===== src/rtl/config_sequencer_pkg.sv =====
// rtl/config_sequencer_pkg.sv - UART configuration types, packet constants and helpers
package config_sequencer_pkg;

   typedef struct packed {
      logic [1:0] data_width;
      logic [1:0] parity_mode;
      logic [1:0] stop_bits;
   } uart_config_s;

   localparam logic [1:0] DW_5BIT       = 2'b00;
   localparam logic [1:0] DW_6BIT       = 2'b01;
   localparam logic [1:0] DW_7BIT       = 2'b10;
   localparam logic [1:0] DW_8BIT       = 2'b11;
   localparam logic [1:0] PARITY_NONE   = 2'b00;
   localparam logic [1:0] PARITY_EVEN   = 2'b01;
   localparam logic [1:0] PARITY_ODD    = 2'b10;
   localparam logic [1:0] STOP_1        = 2'b00;
   localparam logic [1:0] STOP_2        = 2'b01;
   localparam logic [1:0] STOP_1_5      = 2'b10;
   localparam logic [1:0] STOP_RESERVED = 2'b11;

   localparam logic [1:0] STD_DATA_WIDTH  = DW_8BIT;
   localparam logic [1:0] STD_PARITY_MODE = PARITY_NONE;
   localparam logic [1:0] STD_STOP_BITS   = STOP_1;

   localparam int COUNT_50MS = 5_000_000;

   typedef enum logic [2:0] {
      SEQ_IDLE,
      SEQ_SEND,
      SEQ_WAIT_ACK,
      SEQ_DONE,
      SEQ_FAIL
   } config_seq_fsm_e;

   localparam logic [7:0] REQ_PKT  = 8'hC0;
   localparam logic [7:0] ACKN_PKT = 8'hFF;

   localparam logic [5:0] DATA_WIDTH_ID = 6'h31;
   localparam logic [5:0] PARITY_ID     = 6'h32;
   localparam logic [5:0] STOP_BITS_ID  = 6'h33;
   localparam logic [5:0] END_ID        = 6'h34;

   function automatic logic [7:0] assemble_packet(input logic [5:0] id, input logic [1:0] option);
      return {id, option};
   endfunction

endpackage


===== src/rtl/timeout_counter.sv =====
// rtl/timeout_counter.sv - acknowledge wait timer with clear, enable and expire
module timeout_counter #(
   parameter int CYCLES = 100
) (
   input  logic clk_i,
   input  logic rst_n_i,
   input  logic clear,
   input  logic enable,
   output logic expire
);

   localparam int W = (CYCLES > 1) ? $clog2(CYCLES) : 1;
   localparam logic [W-1:0] LAST = W'(CYCLES - 1);

   logic [W-1:0] count;

   always_ff @(posedge clk_i) begin
      if (!rst_n_i) begin
         count <= '0;
      end else if (clear) begin
         count <= '0;
      end else if (enable) begin
         count <= count + 1'b1;
      end
   end

   assign expire = (count == LAST);

endmodule


===== src/rtl/config_sequencer.sv =====
// rtl/config_sequencer.sv - sends the UART configuration packet sequence and awaits acknowledges
module config_sequencer
   import config_sequencer_pkg::*;
#(
   parameter int TIMEOUT_CYCLES = COUNT_50MS,
   parameter int MAX_RETRY      = 3
) (
   input  logic         clk_i,
   input  logic         rst_n_i,
   input  logic         start_i,
   input  uart_config_s config_i,
   input  logic         tx_fifo_full_i,
   output logic         tx_fifo_write_o,
   output logic [7:0]   data_tx_o,
   input  logic         rx_fifo_empty_i,
   output logic         rx_fifo_read_o,
   input  logic [7:0]   data_rx_i,
   output logic         busy_o,
   output logic         data_stream_mode_o,
   output logic         done_o,
   output logic         fail_o,
   output logic         illegal_o
);

   localparam logic [2:0] LAST_STEP   = 3'd4;
   localparam logic [1:0] RETRY_LIMIT = 2'(MAX_RETRY);

   config_seq_fsm_e state, state_next;
   logic [2:0]      step, step_next;
   logic [1:0]      retry, retry_next;
   uart_config_s    cfg;
   logic            illegal;
   logic            start_accept;
   logic            write, read;
   logic            timer_clear, timer_en, timer_expire;
   logic [7:0]      packet;

   timeout_counter #(.CYCLES(TIMEOUT_CYCLES)) u_timer (
      .clk_i   (clk_i),
      .rst_n_i (rst_n_i),
      .clear   (timer_clear),
      .enable  (timer_en),
      .expire  (timer_expire)
   );

   // Reserved stop-bit encoding is swapped for the standard one at latch time.
   always_ff @(posedge clk_i) begin
      if (!rst_n_i) begin
         state   <= SEQ_IDLE;
         step    <= '0;
         retry   <= '0;
         cfg     <= '0;
         illegal <= 1'b0;
      end else begin
         state <= state_next;
         step  <= step_next;
         retry <= retry_next;
         if (start_accept) begin
            cfg.data_width  <= config_i.data_width;
            cfg.parity_mode <= config_i.parity_mode;
            cfg.stop_bits   <= (config_i.stop_bits == STOP_RESERVED) ? STD_STOP_BITS
                                                                      : config_i.stop_bits;
            illegal         <= (config_i.stop_bits == STOP_RESERVED);
         end
      end
   end

   always_comb begin
      state_next   = state;
      step_next    = step;
      retry_next   = retry;
      start_accept = 1'b0;
      write        = 1'b0;
      read         = 1'b0;
      timer_clear  = 1'b0;
      timer_en     = 1'b0;
      case (state)
         SEQ_IDLE: begin
            if (start_i) begin
               start_accept = 1'b1;
               step_next    = '0;
               retry_next   = '0;
               state_next   = SEQ_SEND;
            end
         end
         SEQ_SEND: begin
            if (!tx_fifo_full_i) begin
               write       = 1'b1;
               timer_clear = 1'b1;
               state_next  = SEQ_WAIT_ACK;
            end
         end
         SEQ_WAIT_ACK: begin
            // A received byte takes priority over a timer expiring in the same cycle.
            if (!rx_fifo_empty_i) begin
               read = 1'b1;
               if (data_rx_i != ACKN_PKT) begin
                  state_next = SEQ_FAIL;
               end else if (step == LAST_STEP) begin
                  state_next = SEQ_DONE;
               end else begin
                  step_next  = step + 3'd1;
                  retry_next = '0;
                  state_next = SEQ_SEND;
               end
            end else if (timer_expire) begin
               if (retry < RETRY_LIMIT) begin
                  retry_next = retry + 2'd1;
                  state_next = SEQ_SEND;
               end else begin
                  state_next = SEQ_FAIL;
               end
            end else begin
               timer_en = 1'b1;
            end
         end
         SEQ_DONE: state_next = SEQ_IDLE;
         SEQ_FAIL: state_next = SEQ_IDLE;
         default:  state_next = SEQ_IDLE;
      endcase
   end

   always_comb begin
      packet = REQ_PKT;
      case (step)
         3'd1:    packet = assemble_packet(DATA_WIDTH_ID, cfg.data_width);
         3'd2:    packet = assemble_packet(PARITY_ID, cfg.parity_mode);
         3'd3:    packet = assemble_packet(STOP_BITS_ID, cfg.stop_bits);
         3'd4:    packet = assemble_packet(END_ID, 2'b00);
         default: packet = REQ_PKT;
      endcase
   end

   assign tx_fifo_write_o    = write;
   assign data_tx_o          = (state == SEQ_SEND) ? packet : 8'h00;
   assign rx_fifo_read_o     = read;
   assign busy_o             = (state != SEQ_IDLE);
   assign data_stream_mode_o = busy_o;
   assign done_o             = (state == SEQ_DONE);
   assign fail_o             = (state == SEQ_FAIL);
   assign illegal_o          = illegal;

endmodule


===== config.mk =====
export PLATFORM = asap7
export DESIGN_NAME = config_sequencer
export DESIGN_NICKNAME = d
export VERILOG_FILES = /design/src/rtl/config_sequencer_pkg.sv /design/src/rtl/timeout_counter.sv /design/src/rtl/config_sequencer.sv
export SDC_FILE = /design/constraint.sdc
export NUM_CORES = 1
export LEC_CHECK = 0
export BUFFER_PORTS_ARGS = -buffer_cell BUFx3_ASAP7_75t_R
export CORE_UTILIZATION = 50
export CORNER = TC
export CTS_CLUSTER_DIAMETER = 10
export CTS_CLUSTER_SIZE = 25
export DETAILED_ROUTE_END_ITERATION = 10
export PLACE_DENSITY = 0.8
export SLEW_MARGIN = 5
export SYNTH_ARGS = -nofsm -noshare
export SYNTH_HDL_FRONTEND = slang
export SYNTH_SLANG_ARGS = --single-unit

===== constraint.sdc =====
# times in ps, capacitances in fF
create_clock -name clk_i -period 590 [get_ports clk_i]
set_input_delay 59 -clock clk_i [delete_from_list [all_inputs] [get_ports clk_i]]
set_output_delay 59 -clock clk_i [all_outputs]
set_load 0.5 [all_outputs]

==> results_dict.tcl, run 1 <==
set metrics [dict create \
    outcome "finished, final reports clean" \
    grt_pass1_wl_um 938 \
    grt_max_degree 24 \
    clk_latency_ps 53 \
    finalClockSkew_ps 5.175 \
    cts_tree "built" \
    vias 2392 \
    via_per_inst 6.994 \
    place_area_um2 34.86 \
    wl_per_cell_um 1.629 \
    drv_cap 0 \
    numCtsBuffers 5 \
    post-route-util_pct 57.70 \
    syn_area_um2 31.57 \
    dpl.hpwl_um 411.3 \
    drtPass1Iterations 3 \
    gr-total-overflow 0 \
    mostFrequentLayoutCell "DFFHQNx1" \
    worstSetupStartpointType "flip-flop" \
    setup_viol 0 \
    ctsRootBufferMaster "BUFx2" \
    hold_violations 0 \
    path_common_cell "OR5x1" \
    placementRows 29 \
    drive_gt1_share_pct 30.99 \
    die_area_um2 98.90 \
    routed_wl_um 557 \
    r2r_slack_ps 205 \
    leakage_nw 31.40 \
    port_buffers 32 \
    peakVddDrop_mv 1.198 \
    p_sw_share_pct 27.17 \
    worst_pin_slew_ps 170.2 \
    p_clk_share_pct 29.1 \
    drv_slew 0 \
    whs_path_depth 3 \
    drcViolationCount 0 \
    wirelength_m2_um 225 \
    cp_slowest_cell "OR5x1" \
    worstPathMaxFanout 11 \
    coreArea_um2 61.73 \
    cp_top_family "simple AND/OR/NAND/NOR gates" \
    drt_iter0_drc 49 \
    crit_path_max_incr_delay_ps 90 \
    yosysTopAreaCellShare_pct 35.10 \
    worstPathRequired_ps 631 \
    path_cells "OR3x1 > OR4x1 > OR5x1 > OR5x1 > XNOR2x1 > AND2x4" \
    ys_seq_area_share_pct 35.10 \
    ant_nets 0 \
    grt_usage_pct 7.171 \
    cts_hold_buffers 0 \
    route.m3.wl_um 258 \
    ys_warn_count 1 \
    gp_congestion 0.5214 \
    layout.nets 302 \
    stdcell_area_um2 35.62 \
    internal-power_mw 0.1142 \
    clk_pin_slew_ps 35 \
    r2r_start "u_timer.count[2]$_SDFFE_PP0P_" \
    m4_length_um 45 \
    max_freq_mhz 2596 \
    p_seq_share_pct 52.0 \
    cts_setup_buffers 0 \
    rsz0062_at_grt "no" \
    timing.rr.end "u_timer.count[22]$_SDFFE_PP0P_" \
    die_w_um 9.945 \
    cp_num_buf_inv 0 \
    synth_seq_cells 38 \
    hp-start "rx_fifo_empty_i" \
    ys_types 34 \
    yosys.area.top_type "DFFHQNx1" \
    period_needed_ps 385.2 \
    synthCells 258 \
    area_delta_synth_final_pct 12.84 \
    ios 34 \
    synth_nets 277 \
    num_antenna_cells 0 \
    netlist_top_cells_area "DFFHQNx1 (35%), OR3x1 (6.1%), OA211x2 (5.5%), AND3x1 (5.3%), AND2x2 (4.7%)" \
    clk_path_buf_depth 2 \
    start_util_pct 51.13 \
    final_cell_mix "DFFHQNx1 (38), BUFx3 (32), INVx1 (27)" \
    cp-end-kind "flip-flop" \
    cts.sinks 38 \
    avgSynthCellArea_um2 0.1223 \
    hold_path_class "in2reg" \
    setup-tns-final_ps 0 \
    htreeDepth 2 \
    r2r_cells 6 \
    arrival_ps 427 \
    whs_endpoint "state[2]$_SDFFE_PN0P_" \
    die_y_um 9.945 \
    switchingPower_mw 0.04261 \
    cts_resized 0 \
    max_slew_margin_pct 46.82 \
    grt_pass1_vias 2219 \
    critPathKind "reg2reg" \
    pwr-share-comb_pct 18.9 \
    period_share_pct 65.29 \
    powerDensity_nw_per_um2 4403 \
]
-- routing by layer --
layer	share of wire, %	global-route usage, %	up-vias
M1	-	-	966
M5	4.8	3.106	0
M6	0	0	0
M4	8.1	1.489	34
M2	40	17.26	1252
M3	46	13.24	140
M7	0	0	-
-- worst register-to-register path: stages, from the launching register on --
cell and delay, ps:
DFFHQNx1 70, OR3x1 45, OR4x1 69, OR5x1 91
OR5x1 62, XNOR2x1 16, AND2x4 21
-- through the flow --
| step | setup WS, ps | power [mW] | hold slack (ps) | instances |
|---|---|---|---|---|
| floorplan | 265.4 | 0.1073 | 54.30 | 258 |
| detailed placement | 208.1 | 0.1144 | 58.74 | 334 |
| CTS | 206.0 | 0.1569 | 27.33 | 342 |
| global placement | 211.2 | 0.1142 | 58.31 | 334 |
| global route | 192.9 | 0.1604 | 24.67 | 342 |
| finish | 204.8 | 0.1568 | 28.46 | 342 |
-- Yosys cell counts (all sizes together) --
cell type,count
NOR3,2
OA31,1
AOI221,1
AO32,2
NAND3,1
INV,28
DFFHQN,38
AOI21,3
BUF,14
OAI21,7
AOI211,2
AO31,1
AND4,8
TIELO,1
AND3,19
AND2,18
OA21,5
AO33,1
NAND2,12
OR4,9
OR2,5
OR3,22
AO21,16
OR5,4
XNOR2,2
AND5,4
OAI22,2
OA211,15
NOR2,15
-- layout make-up --
class / count / area, um2
tie cells: 1 / 0.04374
fillers: 320 / 26.11
inverters: 28 / 1.239
clock buffers: 8 / 0.7582
multi-input cells: 177 / 18.01
flip-flops and latches: 38 / 11.08
well taps: 58 / 1.691
repair buffers: 32 / 2.799
-- power groups by stage --
stage | combinational [mW] | sequential [mW] | clock, mW
global route | 0.0310 | 0.0817 | 0.0476
floorplan | 0.0232 | 0.0841 | 0
detailed placement | 0.0294 | 0.0850 | 0
CTS | 0.0295 | 0.0815 | 0.0458
global placement | 0.0292 | 0.0850 | 0
finish | 0.0296 | 0.0816 | 0.0457
-- worst max path at each step --
stage                                     endpoint                           from  cells after the start  slack (ps)
floorplan           u_timer.count[22]$_SDFFE_PP0P_  u_timer.count[0]$_SDFFE_PP0P_                      8         265
global placement    u_timer.count[22]$_SDFFE_PP0P_  u_timer.count[2]$_SDFFE_PP0P_                      6         211
detailed placement  u_timer.count[22]$_SDFFE_PP0P_  u_timer.count[2]$_SDFFE_PP0P_                      6         208
CTS                 u_timer.count[22]$_SDFFE_PP0P_  u_timer.count[2]$_SDFFE_PP0P_                      6         206
global route        u_timer.count[22]$_SDFFE_PP0P_  u_timer.count[2]$_SDFFE_PP0P_                      6         193
finish              u_timer.count[22]$_SDFFE_PP0P_  u_timer.count[2]$_SDFFE_PP0P_                      6         205
-- flip-flops by register name, indices dropped and copies added (netlist names) --
| name | count |
|---|---|
| step | 3 |
| state | 3 |
| cfg | 6 |
| retry | 2 |
| u_timer.count | 23 |
| illegal_o | 1 |
-- cells by family after synthesis --
kind of cell / Yosys count / share of synthesized area, %
and+or+nand+nor: 119 / 35.38
AOI/OAI and AO/OA: 56 / 20.60
buffers and inverters: 42 / 7.714
DFF: 38 / 35.10
xor gates and xnor gates: 2 / 1.062
other: 1 / 0.1386
No activity file was read; power rests on OpenSTA's default activity.
==> run 2, diff against run 1 <==
--- a/config.mk
+++ b/config.mk
@@ -11,7 +11,7 @@
 export CTS_CLUSTER_DIAMETER = 10
 export CTS_CLUSTER_SIZE = 25
 export DETAILED_ROUTE_END_ITERATION = 10
-export PLACE_DENSITY = 0.8
+export PLACE_DENSITY = 0.83
 export SLEW_MARGIN = 5
 export SYNTH_ARGS = -nofsm -noshare
 export SYNTH_HDL_FRONTEND = slang
==> constraint.sdc (replaced) <==
# times in ps, capacitances in fF
create_clock -name clk_i -period 319 [get_ports clk_i]
set_input_delay 31.9 -clock clk_i [delete_from_list [all_inputs] [get_ports clk_i]]
set_output_delay 31.9 -clock clk_i [all_outputs]
set_load 0.5 [all_outputs]
==> results_dict.tcl, run 2 (same netlist as run 1, synthesis figures left out) <==
set metrics [dict create \
    outcome "finished, final reports clean" \
    r2r_cells 6 \
    period_share_pct 97.63 \
    wirelength_m2_um 243 \
    fill_cells 303 \
    gr-total-overflow 0 \
    layout.nets 327 \
    drv_slew 0 \
    gp_congestion 0.5468 \
    rsz0062_at_grt "no" \
    worstPathMaxFanout 6 \
    die_y_um 9.945 \
    vias 2454 \
    via_per_inst 6.687 \
    grt_pass1_wl_um 970 \
    regMostFlops "u_timer.count" \
    drtPass1Iterations 4 \
    start_util_pct 51.13 \
    powerDensity_nw_per_um2 7470 \
    critPathKind "reg2reg" \
    grt_pass1_vias 2191 \
    clk_pin_slew_ps 41 \
    dpl.hpwl_um 439.4 \
    timing.rr.end "u_timer.count[22]$_SDFFE_PP0P_" \
    die_area_um2 98.90 \
    m4_length_um 49 \
    clk_path_buf_depth 2 \
    grt_usage_pct 7.421 \
    ios 34 \
    cts.sinks 38 \
    finalClockSkew_ps 6.391 \
    hold_path_class "in2reg" \
    switchingPower_mw 0.08453 \
    r2r_start "u_timer.count[4]$_SDFFE_PP0P_" \
    final_cell_mix "BUFx3 (48), DFFHQNx1 (38), INVx1 (27)" \
    period_needed_ps 311.5 \
    holdWs_ps 7.018 \
    coreArea_um2 61.73 \
    worst_slack_ps 7.546 \
    route.m3.wl_um 279 \
    pwr-share-comb_pct 21.1 \
    largest_register_ffs 23 \
    setup-tns-final_ps 0 \
    whs_path_depth 3 \
    arrival_ps 357 \
    max_slew_margin_pct 68.48 \
    worstPathRequired_ps 364 \
    drv_cap 0 \
    htreeDepth 2 \
    routed_wl_um 589 \
    grt_max_degree 17 \
    mostFrequentLayoutCell "BUFx3" \
    die_w_um 9.945 \
    worst_pin_slew_ps 100.9 \
    peakVddDrop_mv 1.830 \
    cts_setup_buffers 0 \
    cts_tree "built" \
    drt_iter0_drc 35 \
    r2r_slack_ps 8 \
    max_freq_mhz 3211 \
    drive_gt1_share_pct 36.57 \
    reg_top3 "u_timer.count x23, cfg x6" \
    ctsRootBufferMaster "BUFx2" \
    worstSetupStartpointType "flip-flop" \
    num_antenna_cells 0 \
    ant_nets 0 \
    drcViolationCount 0 \
    pre_cts_ws_ps 13.18 \
    whs_endpoint "state[0]$_SDFFE_PN0P_" \
    clk_latency_ps 55 \
    wl_per_cell_um 1.605 \
    hold_violations 0 \
    p_clk_share_pct 25.6 \
    placementRows 29 \
    hp-start "tx_fifo_full_i" \
    p_seq_share_pct 53.2 \
    setup_viol 0 \
    cp-end-kind "flip-flop" \
    area_delta_synth_final_pct 19.35 \
    leakage_nw 35.69 \
    p_sw_share_pct 30.04 \
    port_buffers 32 \
    numCtsBuffers 5 \
    internal-power_mw 0.1969 \
]
run 2: changes by cell type in the layout (fill, tap and decap cells not counted), sizes merged:
cell	previous run	this run
BUF	40	62
INV	28	31
run 2: through the flow:
step                instances  util (%)  power, mW  cell area [um2]
global route              367     61.03     0.2894            37.67
finish                    367     61.03     0.2814            37.67
floorplan                 258         -     0.1985            31.57
detailed placement        352     59.21     0.2140            36.55
global placement          352     59.21     0.2136            36.55
CTS                       363     60.56     0.2812            37.38
run 2: per-layer routing:
metal  share of wire [%]  up-vias  global-route usage (%)
M4                   8.3       18                   2.399
M2                    41     1296                   17.66
M1                     -     1016                       -
M5                   2.7        0                   2.286
M6                     0        0                       0
M7                     0        -                       0
M3                    47      124                   13.90
run 2: repair_timing:
action / CTS / global route
endpoints found under the hold margin: 3 / 4
gates resized for setup: 0 / 0
hold buffers: 3 / 4
run 2: power by group through the flow:
stage	sequential (mW)	combinational, mW	clock, mW
after CTS	0.150	0.0585	0.0730
after floorplan	0.156	0.0430	0
after global routing	0.150	0.0622	0.0771
after global placement	0.156	0.0574	0
after detailed placement	0.156	0.0578	0
final	0.150	0.0595	0.0722
run 2: critical path, stage by stage (launching register included):
cell and delay, ps:
DFFHQNx1 64, OR3x1 36, OR4x1 56, OR5x1 54, OR5x1 54, XNOR2x1 16
AND2x4 21
run 2: how the worst max path moves through the flow:
stage,start,endpoint,slack [ps],cells past startpoint
3_3_place_gp,u_timer.count[8]$_SDFFE_PP0P_,u_timer.count[18]$_SDFFE_PP0P_,18,6
6_report,u_timer.count[4]$_SDFFE_PP0P_,u_timer.count[22]$_SDFFE_PP0P_,8,6
4_1_cts,u_timer.count[4]$_SDFFE_PP0P_,u_timer.count[22]$_SDFFE_PP0P_,8,6
3_5_place_dp,u_timer.count[4]$_SDFFE_PP0P_,u_timer.count[18]$_SDFFE_PP0P_,13,6
2_1_floorplan,u_timer.count[0]$_SDFFE_PP0P_,u_timer.count[22]$_SDFFE_PP0P_,-4,8
5_1_grt,u_timer.count[4]$_SDFFE_PP0P_,u_timer.count[22]$_SDFFE_PP0P_,2,6
run 2: area by class of cell:
cell class	instances	area [um2]	share of cell area, %
sequential	38	11.08	29.41
timing repair buffer	57	5.001	13.27
tie	1	0.04374	0.1161
tap	58	1.691	4.489
multi-input combinational	177	18.01	47.79
inverter	28	1.239	3.289
clock inverter	3	0.2479	0.6579
clock buffer	5	0.3645	0.9675
==> run 3, diff against run 2 <==
--- a/config.mk
+++ b/config.mk
@@ -6,12 +6,15 @@
 export NUM_CORES = 1
 export LEC_CHECK = 0
 export BUFFER_PORTS_ARGS = -buffer_cell BUFx3_ASAP7_75t_R
+export CORE_ASPECT_RATIO = 0.9
+export CORE_MARGIN = 1
 export CORE_UTILIZATION = 50
 export CORNER = TC
 export CTS_CLUSTER_DIAMETER = 10
 export CTS_CLUSTER_SIZE = 25
 export DETAILED_ROUTE_END_ITERATION = 10
 export PLACE_DENSITY = 0.83
+export SKIP_LAST_GASP = 1
 export SLEW_MARGIN = 5
 export SYNTH_ARGS = -nofsm -noshare
 export SYNTH_HDL_FRONTEND = slang
==> results_dict.tcl, run 3 (same netlist as run 1, synthesis figures left out) <==
set metrics [dict create \
    outcome "finished, final reports clean" \
    rsz0062_at_grt "no" \
    reg_top3 "u_timer.count x23, cfg x6" \
    hold_path_class "in2reg" \
    drv_slew 0 \
    gp_congestion 0.5656 \
    regMostFlops "u_timer.count" \
    leakage_nw 35.91 \
    grt_pass1_wl_um 1000 \
    max_slew_margin_pct 67.57 \
    pre_cts_ws_ps -4.607 \
    clk_latency_ps 55 \
    worstPathMaxFanout 4 \
    worst_slack_ps 12.18 \
    drt_iter0_drc 82 \
    htreeDepth 2 \
    worstSetupStartpointType "flip-flop" \
    vias 2521 \
    die_y_um 9.538 \
    setup_viol 0 \
    numCtsBuffers 5 \
    gr-total-overflow 0 \
    hold_violations 0 \
    arrival_ps 351 \
    ios 34 \
    grt_pass1_vias 2369 \
    grt.busiest_layer "M2" \
    num_antenna_cells 0 \
    start_util_pct 52.07 \
    grtUsagem4_pct 1.739 \
    ant_nets 0 \
    routed_wl_um 590 \
    worst_pin_slew_ps 103.8 \
    via_per_inst 6.907 \
    finalClockSkew_ps 5.544 \
    grtUsagem3_pct 13.24 \
    largest_register_ffs 23 \
    final_cell_mix "BUFx3 (52), DFFHQNx1 (38), INVx1 (27)" \
    area_delta_synth_final_pct 19.40 \
    peakVddDrop_mv 2.047 \
    wl_per_cell_um 1.616 \
    clk_path_buf_depth 2 \
    port_buffers 32 \
    period_needed_ps 306.8 \
    dpl.hpwl_um 441.5 \
    max_freq_mhz 3259 \
    coreArea_um2 60.62 \
    setup-tns-final_ps 0 \
    mostFrequentLayoutCell "BUFx3" \
    die_area_um2 98.96 \
    clk_pin_slew_ps 40 \
    grt_max_degree 17 \
    cts_tree "built" \
    drv_cap 0 \
    placementRows 27 \
    cp-end-kind "flip-flop" \
    grtUsagem2_pct 18.99 \
    drcViolationCount 0 \
    drive_gt1_share_pct 36.98 \
    powerDensity_nw_per_um2 7505 \
    fill_cells 311 \
    ctsRootBufferMaster "BUFx2" \
    drtPass1Iterations 3 \
    period_share_pct 96.18 \
    critPathKind "reg2reg" \
    cts.sinks 38 \
    grt_usage_pct 7.643 \
    cts_resized 0 \
    worstPathRequired_ps 363 \
    die_w_um 10.38 \
    layout.nets 329 \
]
-- run 3: cell types whose count changed in the layout (fill, tap and decap cells not counted), sizes merged --
cell,before,now
BUF,62,64
-- run 3: per-stage QoR --
stage | utilization [%] | std cells | hold WS (ps) | total power, mW | instance area [um2]
floorplan | - | 258 | 43.98 | 0.1985 | 31.57
global placement | 60.00 | 348 | 57.45 | 0.2144 | 36.38
detailed placement | 60.00 | 348 | 58.64 | 0.2148 | 36.38
CTS | 61.78 | 362 | 0.2645 | 0.2829 | 37.46
global route | 62.17 | 365 | 3.137 | 0.2905 | 37.69
finish | 62.17 | 365 | 6.971 | 0.2829 | 37.69
-- run 3: worst paths after layout --
| kind | from | endpoint | slack (ps) | cells after the start |
|---|---|---|---|---|
| worst max-delay path | u_timer.count[8]$_SDFFE_PP0P_ | u_timer.count[22]$_SDFFE_PP0P_ | 12 | 6 |
| worst min-delay path | tx_fifo_full_i | state[0]$_SDFFE_PN0P_ | 7 | 3 |
| worst max register to register | u_timer.count[8]$_SDFFE_PP0P_ | u_timer.count[22]$_SDFFE_PP0P_ | 12 | 6 |
| worst min register to register | u_timer.count[10]$_SDFFE_PP0P_ | u_timer.count[10]$_SDFFE_PP0P_ | 56 | 1 |
-- run 3: where the power goes --
part,internal [mW],switching [mW],leakage [nW]
clock network,0.0207,0.0522,0.622
logic,0.0307,0.0302,26.9
registers,0.146,0.00313,8.36
total,0.197,0.0855,35.9
-- run 3: area by class of cell --
class                           instances  area (um2)  area share, %
Multi-Input combinational cell        177       18.01          47.78
Sequential cell                        38       11.08          29.40
Timing Repair Buffer                   59       5.132          13.62
Tap cell                               54       1.575          4.178
Inverter                               28       1.239          3.288
Clock buffer                            5      0.3645         0.9671
Clock inverter                          3      0.2479         0.6576
Tie cell                                1     0.04374         0.1161
-- run 3: layer usage --
layer / routed length [um] / up-vias
M1: - / 1019
M6: 0 / 0
M2: 239 / 1313
M7: 0 / -
M3: 264 / 157
M4: 56 / 32
M5: 29 / 0
-- run 3: critical path: stages (launching register included) --
cell and delay (ps):
DFFHQNx1 70, OR4x1 50, OR3x1 36, OR5x1 52, OR5x1 53, XNOR2x1 16, AND2x4 20
-- run 3: repair_timing --
action                                 in CTS  in global routing
pin swaps                                   1                  0
endpoints found under the hold margin       4                  2
setup endpoints to repair                   6                  1
hold buffers                                4                  2
setup buffers                               2                  1
